<file path="src/rtl/seq_cla_adder_ctrl.sv">
// rtl/seq_cla_adder_ctrl.sv - multi-cycle adder sequencing one shared carry-lookahead slice across the operand
module seq_cla_adder_ctrl #(
    parameter int WIDTH = 16,
    parameter int SLICE = 4
) (
    input  logic             clk,
    input  logic             rst_n,
    input  logic             in_valid,
    output logic             in_ready,
    input  logic [WIDTH-1:0] a,
    input  logic [WIDTH-1:0] b,
    input  logic             cin,
    output logic             out_valid,
    input  logic             out_ready,
    output logic [WIDTH-1:0] sum,
    output logic             cout,
    output logic             ovf,
    output logic             busy
);

    localparam int N  = WIDTH / SLICE;
    localparam int KW = (N > 1) ? $clog2(N) : 1;
    localparam logic [WIDTH-1:0] SLICE_MASK = WIDTH'({SLICE{1'b1}});

    // Refuse to elaborate a slice width that does not tile the operand
    generate
        if (SLICE < 1 || SLICE > WIDTH || (WIDTH % SLICE) != 0) begin : g_bad_params
            $error("seq_cla_adder_ctrl: WIDTH must be a multiple of SLICE and SLICE in 1..WIDTH");
        end
    endgenerate

    typedef enum logic [1:0] {
        IDLE = 2'd0,
        RUN  = 2'd1,
        DONE = 2'd2
    } state_t;

    state_t            state_q;
    state_t            state_d;
    logic [KW-1:0]     k_q;
    logic [WIDTH-1:0]  a_q;
    logic [WIDTH-1:0]  b_q;
    logic [WIDTH-1:0]  sum_q;
    logic              carry_q;
    logic              cout_q;
    logic              ovf_q;

    logic              accept;
    logic              last;
    logic [31:0]       base;
    logic [SLICE-1:0]  sa;
    logic [SLICE-1:0]  sb;
    logic [SLICE-1:0]  p;
    logic [SLICE-1:0]  g;
    logic [SLICE-1:0]  s;
    logic [SLICE:0]    c;
    logic              acc;
    logic              term;

    // State register; reset parks the controller in IDLE and abandons any operation
    always_ff @(posedge clk or negedge rst_n) begin
        if (!rst_n) begin
            state_q <= IDLE;
        end else begin
            state_q <= state_d;
        end
    end

    // Next-state and handshake decode
    always_comb begin
        state_d   = state_q;
        in_ready  = 1'b0;
        out_valid = 1'b0;
        busy      = 1'b0;
        accept    = 1'b0;
        last      = (k_q == KW'(N - 1));
        case (state_q)
            IDLE: begin
                in_ready = 1'b1;
                if (in_valid) begin
                    accept  = 1'b1;
                    state_d = RUN;
                end
            end
            RUN: begin
                busy = 1'b1;
                if (last) begin
                    state_d = DONE;
                end
            end
            DONE: begin
                busy      = 1'b1;
                out_valid = 1'b1;
                if (out_ready) begin
                    state_d = IDLE;
                end
            end
            default: begin
                state_d = IDLE;
            end
        endcase
    end

    // Lookahead slice: every carry is a two-level sum of products of g/p and the slice carry-in
    always_comb begin
        base = 32'(k_q) * 32'(SLICE);
        sa   = SLICE'(a_q >> base);
        sb   = SLICE'(b_q >> base);
        p    = sa | sb;
        g    = sa & sb;
        c    = '0;
        acc  = 1'b0;
        term = 1'b0;
        c[0] = carry_q;
        for (int i = 0; i < SLICE; i++) begin
            acc = 1'b0;
            for (int j = 0; j <= i; j++) begin
                term = g[j];
                for (int m = j + 1; m <= i; m++) begin
                    term = term & p[m];
                end
                acc = acc | term;
            end
            term = carry_q;
            for (int m = 0; m <= i; m++) begin
                term = term & p[m];
            end
            c[i+1] = acc | term;
        end
        s = sa ^ sb ^ c[SLICE-1:0];
    end

    // Operand capture, per-slice result assembly and inter-pass carry
    always_ff @(posedge clk or negedge rst_n) begin
        if (!rst_n) begin
            a_q     <= '0;
            b_q     <= '0;
            sum_q   <= '0;
            carry_q <= 1'b0;
            cout_q  <= 1'b0;
            ovf_q   <= 1'b0;
            k_q     <= '0;
        end else if (accept) begin
            a_q     <= a;
            b_q     <= b;
            carry_q <= cin;
            k_q     <= '0;
        end else if (state_q == RUN) begin
            sum_q   <= (sum_q & ~(SLICE_MASK << base)) | (WIDTH'(s) << base);
            carry_q <= c[SLICE];
            if (last) begin
                cout_q <= c[SLICE];
                ovf_q  <= c[SLICE-1] ^ c[SLICE];
            end else begin
                k_q <= k_q + KW'(1);
            end
        end
    end

    assign sum  = sum_q;
    assign cout = cout_q;
    assign ovf  = ovf_q;

endmodule

</file>
<file path="config.mk">
export PLATFORM = ihp-sg13g2
export DESIGN_NAME = seq_cla_adder_ctrl
export DESIGN_NICKNAME = d
export VERILOG_FILES = /design/src/rtl/seq_cla_adder_ctrl.sv
export SDC_FILE = /design/constraint.sdc
export NUM_CORES = 1
export LEC_CHECK = 0
export BUFFER_PORTS_ARGS = -buffer_cell sg13g2_buf_2
export CORE_ASPECT_RATIO = 2
export CORE_MARGIN = 22
export CORE_UTILIZATION = 25
export DETAILED_ROUTE_END_ITERATION = 12
export PLACE_DENSITY = 0.51
export RECOVER_POWER = 50
export SLEW_MARGIN = 10
export SYNTH_ARGS = -nofsm -noshare
export SYNTH_HDL_FRONTEND = slang
export SYNTH_SLANG_ARGS = --single-unit
</file>
<file path="constraint.sdc">
create_clock -name clk -period 3.6 [get_ports clk]
set_input_delay 0 -clock clk [delete_from_list [all_inputs] [get_ports clk]]
set_output_delay 0 -clock clk [all_outputs]
set_load 0.05 [all_outputs]
</file>
Word-level counts from Yosys, hierarchy flattened
Cells that the tools add are included.
{ "totals": {"rom_bits": 0, "memories": 0, "latch_bits": 0, "wordCells": 70, "out_inout_bits": 21, "inputBits": 37, "regBits": 55, "mem_bits_rw": 0} }
{ "op_classes": {"muxes": 14, "addsub": 1, "div_mod_pow": 0, "n_mul": 0, "eq_ne": 7, "reduce_logical": 7, "magnitude_cmp": 0, "n_shift": 4, "bitwise_logic": 29} }
{ "ops": {"columns": ["operator", "count"], "rows": [
  ["right shift 16 x 4 -> 4 bit", 2],
  ["AND 16 bit", 1],
  ["inverter 16 bit", 1],
  ["bitwise OR 16 bit", 1],
  ["left shift 4 x 4 -> 16 bit", 1],
  ["left shift 4 x 4 -> 16 bit (first input constant)", 1],
  ["2-to-1 mux 2 bit", 6],
  ["AND 1 bit", 10],
  ["bitwise OR 1 bit", 10],
  ["!= test 2 bit (second input constant)", 4],
  ["XOR 4 bit", 2],
  ["2-to-1 mux 1 bit", 7],
  ["one-hot mux 2 bit (3 select lines)", 1],
  ["AND reduction 3 bit", 2],
  ["AND 4 bit", 1],
  ["== test 2 bit (second input constant)", 2],
  ["bitwise OR 4 bit", 1],
  ["AND reduction 2 bit", 2],
  ["adder 2 x 1 -> 2 bit (second input constant)", 1],
  ["== test 2 x 1 -> 1 bit (second input constant)", 1],
  ["logical NOT 2 bit", 1],
  ["nonzero test 2 bit", 1],
  ["OR reduction 2 bit", 1],
  ["inverter 1 bit", 1],
  ["XOR 1 bit", 1]
]} }

Depth between registers and ports, before layout
Gate-level depths: netlist of run 1.
{ "logic_depth": {"depth_word": 11, "ltp_mapped": 8, "ltp_nobuf": 6} }

Worst setup path before layout of run 1
Ideal clock, no wire load.
{ "synth_timing": {"path_kind": "register -> register", "from": "reg state_q[0]", "to": "reg a_q[12]", "setup_time_ns": 0.118, "t_arrival_ns": 1.203, "stages_incl_launch_ff": 5, "setup_slack_ns": 2.279, "n_path_buf": 1, "t_required_ns": 3.482, "synth_period_minus_slack_ns": 1.321, "cell_sequence": "dfrbpq_1 > nor2_1 > nand2_1 > buf_1 > mux2_1"} }
{ "synth_between": {"elab_chain_len": 2} }
{ "synth_rtl": {"columns": ["element", "line", "rtl"], "rows": [
  ["from (decl)", "38", "state_t state_q;"],
  ["from (signal assigned)", "65", "state_q <= state_d;"],
  ["logical NOT 2 bit", "77", "case (state_q)"],
  ["2-to-1 mux 1 bit", "77", null],
  ["to (signal assigned)", "136", "a_q <= '0;"],
  ["to (signal assigned)", "144", "a_q <= a;"],
  ["to (decl)", "41", "logic [WIDTH-1:0] a_q;"]
]} }
No other way between the ends.
A chain may end at the register's enable or synchronous reset.

Worst setup path after layout of run 1
{ "layout_timing": {"from": "reg k_q[0]", "to": "reg sum_q[15] (netlist: sum[15])"} }
{ "layout_between": {"elab_chain_len": 10, "word_cells_on_any_way": 20, "cone_classes": "shift (4); bitwise (16)"} }
{ "layout_rtl": {"columns": ["element", "line", "rtl"], "rows": [
  ["from (decl)", "40", "logic [KW-1:0] k_q;"],
  ["from (signal assigned)", "155", "k_q <= k_q + KW'(1);"],
  ["right shift 16 x 4 -> 4 bit (on tied branches)", "107, 108", null],
  ["AND 4 bit / bitwise OR 4 bit (equally long branches)", "110, 109", null],
  ["AND 1 bit (2 in series)", "120", "term = term & p[m];"],
  ["bitwise OR 1 bit (2 in series)", "122", "acc = acc | term;"],
  ["bitwise OR 1 bit", "128", "c[i+1] = acc | term;"],
  ["XOR 4 bit", "130", "s = sa ^ sb ^ c[SLICE-1:0];"],
  ["left shift 4 x 4 -> 16 bit", "149", "sum_q <= (sum_q & ~(SLICE_MASK << base)) | (WIDTH'(s) << base);"],
  ["bitwise OR 16 bit (*)", "149", null],
  ["to (signal assigned)", "149", null],
  ["to (decl)", "43", "logic [WIDTH-1:0] sum_q;"]
]} }
Mark *: on every way between the ends. The rest lies on a longest branch, timed or not.

==> flow_metrics.py, run 1 <==
metrics = {
    "cts": {
        "clock_sink_count": 55,
        "root_buffer": "buf_8",
        "cts_tree": "done",
        "hold_buffers": 10,
        "post-cts-setup-buffers": 0,
        "clock_path_buffers": 2,
        "cts_made_buffers": 9,
        "clock_latency_ps": 180,
        "htree_levels": 3,
        "clk_pin_slew_ps": 30,
        "post_cts_resized": 0,
    },
    "sta": {
        "rsz0062_at_grt": "false",
        "drv_fanout": 0,
        "worst_pin_slew_ps": 463,
        "max_freq_ghz": 0.576,
        "slew_violations": 0,
        "hold_viol": 0,
        "clock_skew_ps": 5.94,
        "setup_viol": 0,
        "timing.final.crit_share_pct": 48.2,
        "post-route-min-period_ps": 1740,
        "fin_ws_ps": 1860,
        "setup_tns_ps": 0,
        "slew_headroom_pct": 81.5,
    },
    "logic_synthesis": {
        "ys_seq_area_share_pct": 53.7,
        "yosys-top-cells-area": "dfrbpq_1 (54%), mux2_1 (16%), mux4_1 (6.1%)",
        "synth_seq_cells": 55,
        "yosysWarnings": 1,
        "avgSynthCellArea_sq_um": 21.8,
        "netlist.area_leader.share_pct": 53.7,
        "synth_cell_type_count": 30,
        "netlist_area_sq_um": 5010,
        "syn_inst": 230,
        "synth_ff_type": "dfrbpq_1",
        "yosysTopAreaCell": "dfrbpq_1",
        "syn_nets": 267,
    },
    "placement": {
        "post-place-ws_ps": 1880,
        "hpwl_mm": 8.67,
        "gp_congestion": 0.499,
        "buffer_ports.inserted": 57,
        "place_inst": 298,
        "place_area_sq_um": 5540,
    },
    "critical_path": {
        "cp.required_ps": 3660,
        "setup.worst_path.end_class": "flop",
        "worst_setup_path_start_kind": "flop",
        "path_max_fanout": 7,
        "worstPathArrival_ps": 1800,
        "worst-setup-path-type": "flop to flop",
    },
    "layout": {
        "antennaDiodeCount": 0,
        "layout_common_cells": "dfrbpq_1 (55), mux2_1 (44), buf_1 (44)",
        "instances_no_fill": 320,
        "stdcell_area_sq_um": 5920,
        "layout.nets": 358,
        "fill_cells": 1315,
        "final_common_cell": "dfrbpq_1",
        "drive_above_1_share_pct": 16.3,
        "areaGrowthSynthToFinish_pct": 18.1,
    },
    "grt": {
        "grt_pass1_vias": 2175,
        "grt_overflow_total": 0,
        "grtUsageTotal_pct": 4.21,
        "grt_max_degree": 9,
        "grt_pass1_wl_mm": 15.7,
        "antenna_found_initial": 0,
    },
    "die": {
        "initial_core_util_pct": 25.5,
        "fp.dieH_um": 244,
        "die_area_sq_um": 35200,
        "dieWidth_um": 144,
        "std_cell_rows": 52,
        "tapCellCount": 0,
        "core_area_sq_um": 19600,
        "io_pins": 58,
    },
    "job": {
        "max-cap-violations": 0,
    },
    "route": {
        "routed-wl-metal3_mm": 3.87,
        "route.vias.total": 1967,
        "route.layer.metal2.wl_mm": 6.25,
        "viasPerCell": 6.15,
        "wl_metal4_um": 215,
        "drt_iter0_drc": 125,
        "routed_wl_mm": 10.3,
        "drc": 0,
        "routedWlPerCell_um": 32.3,
        "drtPass1Iterations": 4,
        "route.antenna.remaining_nets": 0,
    },
    "min_path": {
        "hold_path.class": "primary input to flop",
    },
    "outcome": {
        "status": "completed",
    },
}
## critical path, cell delays in order, from the launching register on
cell and delay [ps]:
dfrbpq_1 230, buf_1 260, mux4_1 340, xnor2_1 180
buf_1 150, buf_1 160, nand3_1 110, a21o_1 150
nand3_1 40
## state kept, by name, indices dropped and copies added, names as in the netlist
name,flops
a_q,16
b_q,16
sum,16
k_q,2
state_q,2
carry_q,1
cout,1
ovf,1
## routing by layer
metal   track usage, %  up-vias  share of wire (%)
Metal3            5.55       31                 37
Metal5               0        -                  0
Metal4               0        0                2.1
Metal2            12.3      869                 60
Metal1               -     1067                  -
## final cells by class
cell class              instances  area (sq um)  area share, %
inverters                       6          32.7          0.552
flip-flops and latches         55          2690           45.5
repair buffers                 94           860           14.5
clock buffers                   9           212           3.59
multi-input cells             155          2110           35.7
clock inverters                 1          5.44         0.0920
## kinds of logic (layout without fill, tap and decap cells)
family / Yosys count / in the layout / share of synthesized area (%)
xor gates and xnor gates: 7 / 7 / 2.03
muxes: 52 / 52 / 22.0
and+or+nand+nor: 70 / 70 / 12.5
AOI/OAI and AO/OA: 26 / 26 / 5.68
buffers and inverters: 20 / 110 / 4.09
DFF: 55 / 55 / 53.7
## Yosys cell counts, types with 5 or more instances
master,count
nand3_1,15
mux4_1,8
inv_1,6
buf_2,5
dfrbpq_1,55
nor2_1,11
nor3_1,14
nand2_1,9
o21ai_1,9
mux2_1,44
buf_1,6
xnor2_1,6
## through the flow
step	hold WS (ps)	util [%]
global placement	151	28.2
CTS	2.10	30.2
global route	0.610	30.2
floorplan	81.9	-
finish	16.4	30.2
detailed placement	154	28.2
## final timing paths
kind	startpoint	end	slack, ps	cells after the start
max	k_q[0]	sum[15]	1860	8
min	b[3]	b_q[3]	20	2
max reg2reg	k_q[0]	sum[15]	1860	8
min reg2reg	sum[1]	sum[1]	310	1
max in group asynchronous	rst_n	k_q[1]	2840	4
min in group asynchronous	rst_n	a_q[11]	80	1
Power of run 1 is left out: the tool's default activity adds up to more than one toggle a clock period on the data nets, which glitch-free logic cannot reach.
==> run 2, diff against run 1 <==
clock period = 1.64 ns   (was 3.6 ns; I/O delays follow)
==> flow_metrics.py, run 2 (synthesized netlist as in run 1, its figures left out) <==
metrics = {
    "sta": {
        "worst_pin_slew_ps": 275,
        "timing.final.crit_share_pct": 91.6,
        "hold_viol": 0,
        "max_freq_ghz": 0.665,
        "clock_skew_ps": 3.20,
        "rsz0062_at_grt": "false",
        "post-route-min-period_ps": 1500,
        "drv_fanout": 0,
        "slew_headroom_pct": 89.0,
        "slew_violations": 0,
        "setup_tns_ps": 0,
        "setup_viol": 0,
    },
    "critical_path": {
        "timing.rr.start": "k_q[0]",
        "cp.required_ps": 1690,
        "crit_start": "k_q[0]",
        "setup.worst_path.end_class": "flop",
        "path_max_fanout": 8,
        "worst_setup_path_start_kind": "flop",
        "worstPathArrival_ps": 1550,
        "worst-setup-path-type": "flop to flop",
    },
    "route": {
        "viasPerCell": 6.09,
        "route.vias.total": 2070,
        "drt_iter0_drc": 103,
        "routed_wl_mm": 10.3,
        "routedWlPerCell_um": 30.4,
        "route.antenna.remaining_nets": 0,
        "drtPass1Iterations": 4,
        "drc": 0,
    },
    "die": {
        "dieWidth_um": 144,
        "tapCellCount": 0,
        "core_area_sq_um": 19600,
        "die_area_sq_um": 35200,
        "io_pins": 58,
        "initial_core_util_pct": 25.5,
        "std_cell_rows": 52,
        "fp.dieH_um": 244,
    },
    "layout": {
        "antennaDiodeCount": 0,
        "final_common_cell": "dfrbpq_1",
        "regArea_sq_um": 2690,
        "multiInputGateArea_sq_um": 2110,
        "areaGrowthSynthToFinish_pct": 23.8,
        "fill_cells": 1306,
        "drive_above_1_share_pct": 15.9,
        "layout.nets": 378,
        "stdcell_area_sq_um": 6210,
        "layout_common_cells": "dfrbpq_1 (55), buf_1 (49), mux2_1 (44)",
        "fin_util_pct": 31.6,
    },
    "grt": {
        "grt_overflow_total": 0,
        "use_metal4_pct": 0.0269,
        "grtUsageTotal_pct": 4.17,
        "grt-busiest-layer": "Metal2",
        "grt_pass1_vias": 2145,
        "grt_max_degree": 9,
        "use_metal3_pct": 5.58,
        "antenna_found_initial": 0,
        "grt_pass1_wl_mm": 15.4,
        "use_metal2_pct": 12.0,
    },
    "placement": {
        "place_area_sq_um": 5620,
        "buffer_ports.inserted": 57,
        "hpwl_mm": 8.48,
        "gp_congestion": 0.511,
    },
    "job": {
        "max-cap-violations": 0,
    },
    "cts": {
        "post-cts-setup-buffers": 0,
        "clock_sink_count": 55,
        "clock_path_buffers": 2,
        "clk_pin_slew_ps": 30,
        "cts_made_buffers": 9,
        "cts_tree": "done",
        "htree_levels": 3,
        "clock_latency_ps": 180,
        "root_buffer": "buf_8",
    },
    "min_path": {
        "worstHoldStart": "b[1]",
        "hold_path.class": "primary input to flop",
    },
    "outcome": {
        "status": "completed",
    },
}
==> run 2: cell count changes in the layout (fill, tap and decap cells not counted) <==
cell           delta
buf_8             +1
buf_1             +5
buf_4             +1
dlygate4sd3_1    +13
==> run 2: metal layers <==
layer / vias to the layer above / wire, um
Metal5: - / 0
Metal3: 43 / 3950
Metal2: 926 / 6090
Metal1: 1101 / -
Metal4: 0 / 278
==> run 2: what timing repair did <==
action	in CTS	in global routing
hold buffers	16	9
endpoints found under the setup margin	0	0
resized for setup	0	0
hold endpoints to repair	16	9
==> run 2: through the flow <==
step	setup WS (ps)	instances	hold slack [ps]
2_1_floorplan	319	230	81.9
3_3_place_gp	155	305	163
3_5_place_dp	132	305	160
4_1_cts	133	331	0.579
5_1_grt	18.5	340	1.03
6_report	137	340	15.6
==> run 2: worst paths after layout <==
| check | endpoint | slack (ps) | depth (start not counted) |
|---|---|---|---|
| max in group asynchronous | b_q[2] | 860 | 4 |
| worst min register to register | ovf | 310 | 2 |
| worst max register to register | sum[11] | 140 | 6 |
| min in group asynchronous | a_q[0] | 170 | 1 |
| worst max-delay path | sum[11] | 140 | 6 |
| worst min-delay path | b_q[1] | 20 | 2 |
==> run 2: critical path, stage by stage (launching register included) <==
cell and delay [ps]:
dfrbpq_1 290, mux4_1 340, xnor2_1 260, buf_1 200
nor3_1 70, a221oi_1 110, nand3_1 110
==> run 2: final cells by class <==
class | count | share of cell area (%)
sequential | 55 | 43.4
multi-input combinational | 155 | 34.1
timing repair buffer | 114 | 18.5
clock buffer | 9 | 3.42
inverter | 6 | 0.526
clock inverter | 1 | 0.0877
Power of run 2 is left out for the same reason.
==> run 3, diff against run 2 <==
ABC_AREA = 1   (was not set)
ABC_CLOCK_PERIOD_IN_PS = 1640   (was not set)
CORE_UTILIZATION = 54   (was 25)
PLACE_DENSITY = 0.9   (was 0.51)
==> flow_metrics.py, run 3 <==
metrics = {
    "outcome": {
        "status": "completed",
    },
    "logic_synthesis": {
        "synth-simple-area-share_pct": 16.0,
        "yosysWarnings": 1,
        "synthMuxAreaShare_pct": 15.2,
        "synth_cell_type_count": 20,
        "synthXorXnorAreaFrac_pct": 0.638,
        "netlist_area_sq_um": 4550,
        "avgSynthCellArea_sq_um": 19.7,
        "yosysMostFrequentCell": "dfrbpq_1",
        "yosys-top-cells-area": "dfrbpq_1 (59%), mux2_1 (15%), nand2_1 (6.1%)",
        "netlist.area_leader.share_pct": 59.3,
        "synth_compound_area_share_pct": 5.50,
        "synth_comb_area_leader": "simple AND/OR/NAND/NOR gates",
        "ys_seq_area_share_pct": 59.3,
        "yosys-top-cells-count": "dfrbpq_1 (55), mux2_1 (38), nand2_1 (38)",
        "synth_seq_cells": 55,
        "synth_ff_type": "dfrbpq_1",
        "syn_nets": 268,
        "yosysTopAreaCell": "dfrbpq_1",
        "syn_inst": 231,
    },
    "route": {
        "route.antenna.remaining_nets": 0,
        "wl_metal4_um": 228,
        "routed_wl_mm": 8.61,
        "route.vias.total": 1955,
        "route.layer.metal2.wl_mm": 5.19,
        "drtPass1Iterations": 4,
        "routedWlPerCell_um": 24.9,
        "drt_iter0_drc": 87,
        "routed-wl-metal3_mm": 3.17,
        "viasPerCell": 5.65,
        "drc": 0,
    },
    "cts": {
        "hold_buffers": 35,
        "htree_levels": 3,
        "clock_sink_count": 55,
        "root_buffer": "buf_4",
        "post_cts_resized": 0,
        "cts_tree": "done",
        "clock_path_buffers": 2,
        "post-cts-setup-buffers": 0,
        "cts_made_buffers": 9,
        "clock_latency_ps": 240,
        "clk_pin_slew_ps": 50,
    },
    "placement": {
        "hpwl_mm": 6.69,
        "buffer_ports.inserted": 57,
        "place_area_sq_um": 5150,
        "gp_congestion": 0.507,
    },
    "critical_path": {
        "cp.required_ps": 1750,
        "worstPathArrival_ps": 1590,
        "worst_setup_path_start_kind": "flop",
        "path_max_fanout": 6,
        "worst-setup-path-type": "flop to flop",
        "setup.worst_path.end_class": "flop",
    },
    "sta": {
        "clock_skew_ps": 4.66,
        "slew_violations": 0,
        "timing.final.crit_share_pct": 90.0,
        "setup_tns_ps": 0,
        "hold_viol": 0,
        "finalHoldWorstSlack_ps": 161,
        "post-route-min-period_ps": 1480,
        "rsz0062_at_grt": "false",
        "max_freq_ghz": 0.678,
        "slew_headroom_pct": 85.8,
        "drv_fanout": 0,
        "worst_pin_slew_ps": 357,
        "setup_viol": 0,
    },
    "layout": {
        "layout.nets": 384,
        "final_common_cell": "dfrbpq_1",
        "drive_above_1_share_pct": 17.9,
        "layout_common_cells": "dfrbpq_1 (55), buf_2 (46), nand2_1 (38), mux2_1 (38), dlygate4sd3_1 (35)",
        "fill_cells": 365,
        "areaGrowthSynthToFinish_pct": 27.9,
        "antennaDiodeCount": 0,
        "stdcell_area_sq_um": 5810,
    },
    "grt": {
        "grt_overflow_total": 0,
        "antenna_found_initial": 0,
        "grt_max_degree": 9,
        "grtUsageTotal_pct": 6.74,
        "grt_pass1_wl_mm": 13.6,
        "grt_pass1_vias": 1979,
    },
    "die": {
        "dieWidth_um": 109,
        "core_area_sq_um": 8330,
        "tapCellCount": 0,
        "fp.dieH_um": 174,
        "initial_core_util_pct": 54.6,
        "die_area_sq_um": 18900,
        "std_cell_rows": 34,
        "io_pins": 58,
    },
    "power": {
        "p_leak_uw": 0.204,
        "irDropWorstVdd_mv": 18.8,
        "power_uw": 5920,
        "cellPowerDensity_nw_per_um2": 1020,
    },
    "min_path": {
        "hold_path.class": "primary input to asynchronous set/reset pin",
    },
    "job": {
        "max-cap-violations": 0,
    },
}
## run 3: cell count changes in the layout (fill, tap and decap cells not counted), sizes merged, moves of 5 or more
cell / previous run / this run
buf: 98 / 85
dlygate4sd3: 25 / 35
inv: 7 / 15
mux2: 44 / 38
mux4: 8 / 0
nand2: 9 / 40
nor3: 15 / 0
xnor2: 6 / 1
## run 3: critical path, cell delays in order, from the launching register on
cell      delay [ps]
dfrbpq_1         250
buf_1            170
inv_1             80
nand3_1           50
nand2_1           50
nor2_1            80
nand2_1           90
nand2_1           60
nand3_1          100
nand2_1           60
xor2_1           210
mux2_1           150
## run 3: layout make-up
cell class / count / area [sq um] / area share, %
sequential: 55 / 2690 / 46.3
multi-input combinational: 156 / 1690 / 29.2
timing repair buffer: 111 / 1210 / 20.8
clock buffer: 9 / 131 / 2.25
inverter: 14 / 81.6 / 1.40
clock inverter: 1 / 5.44 / 0.0936
## run 3: logic make-up (layout without fill, tap and decap cells)
group	Yosys count	after routing
buffers and inverters	20	135
muxes	38	38
AOI/OAI and AO/OA	26	26
DFF	55	55
xor gates and xnor gates	2	2
and+or+nand+nor	90	90
## run 3: per-layer routing
layer   vias up  part of all wire, %  global-route usage (%)
Metal1     1055                    -                       -
Metal2      853                   60                    20.0
Metal3       45                   37                    8.54
Metal4        2                  2.6                       0
Metal5        -                 0.24                       0
## run 3: metrics by stage
step | std cells | utilization (%) | worst slack, ps
after global routing | 346 | 69.8 | 51.9
after CTS | 346 | 70.3 | 173
after floorplan | 231 | - | 315
after global placement | 301 | 61.8 | 236
after detailed placement | 301 | 61.8 | 193
final | 346 | 69.8 | 165
## run 3: final timing paths
path,start,to,slack [ps],cells after the start
min in group clk,out_ready,state_q[1],280,3
hold / removal,rst_n,carry_q,160,2
setup / recovery,k_q[1],sum[10],160,11
setup reg to reg,k_q[1],sum[10],160,11
max in group asynchronous,rst_n,a_q[2],970,4
hold reg to reg,cout,cout,300,2
## run 3: power by group
part | switching (uW) | internal, uW
Sequential | 251 | 2750
Combinational | 1490 | 979
Clock | 251 | 204
No activity file was read; power rests on OpenSTA's default activity.
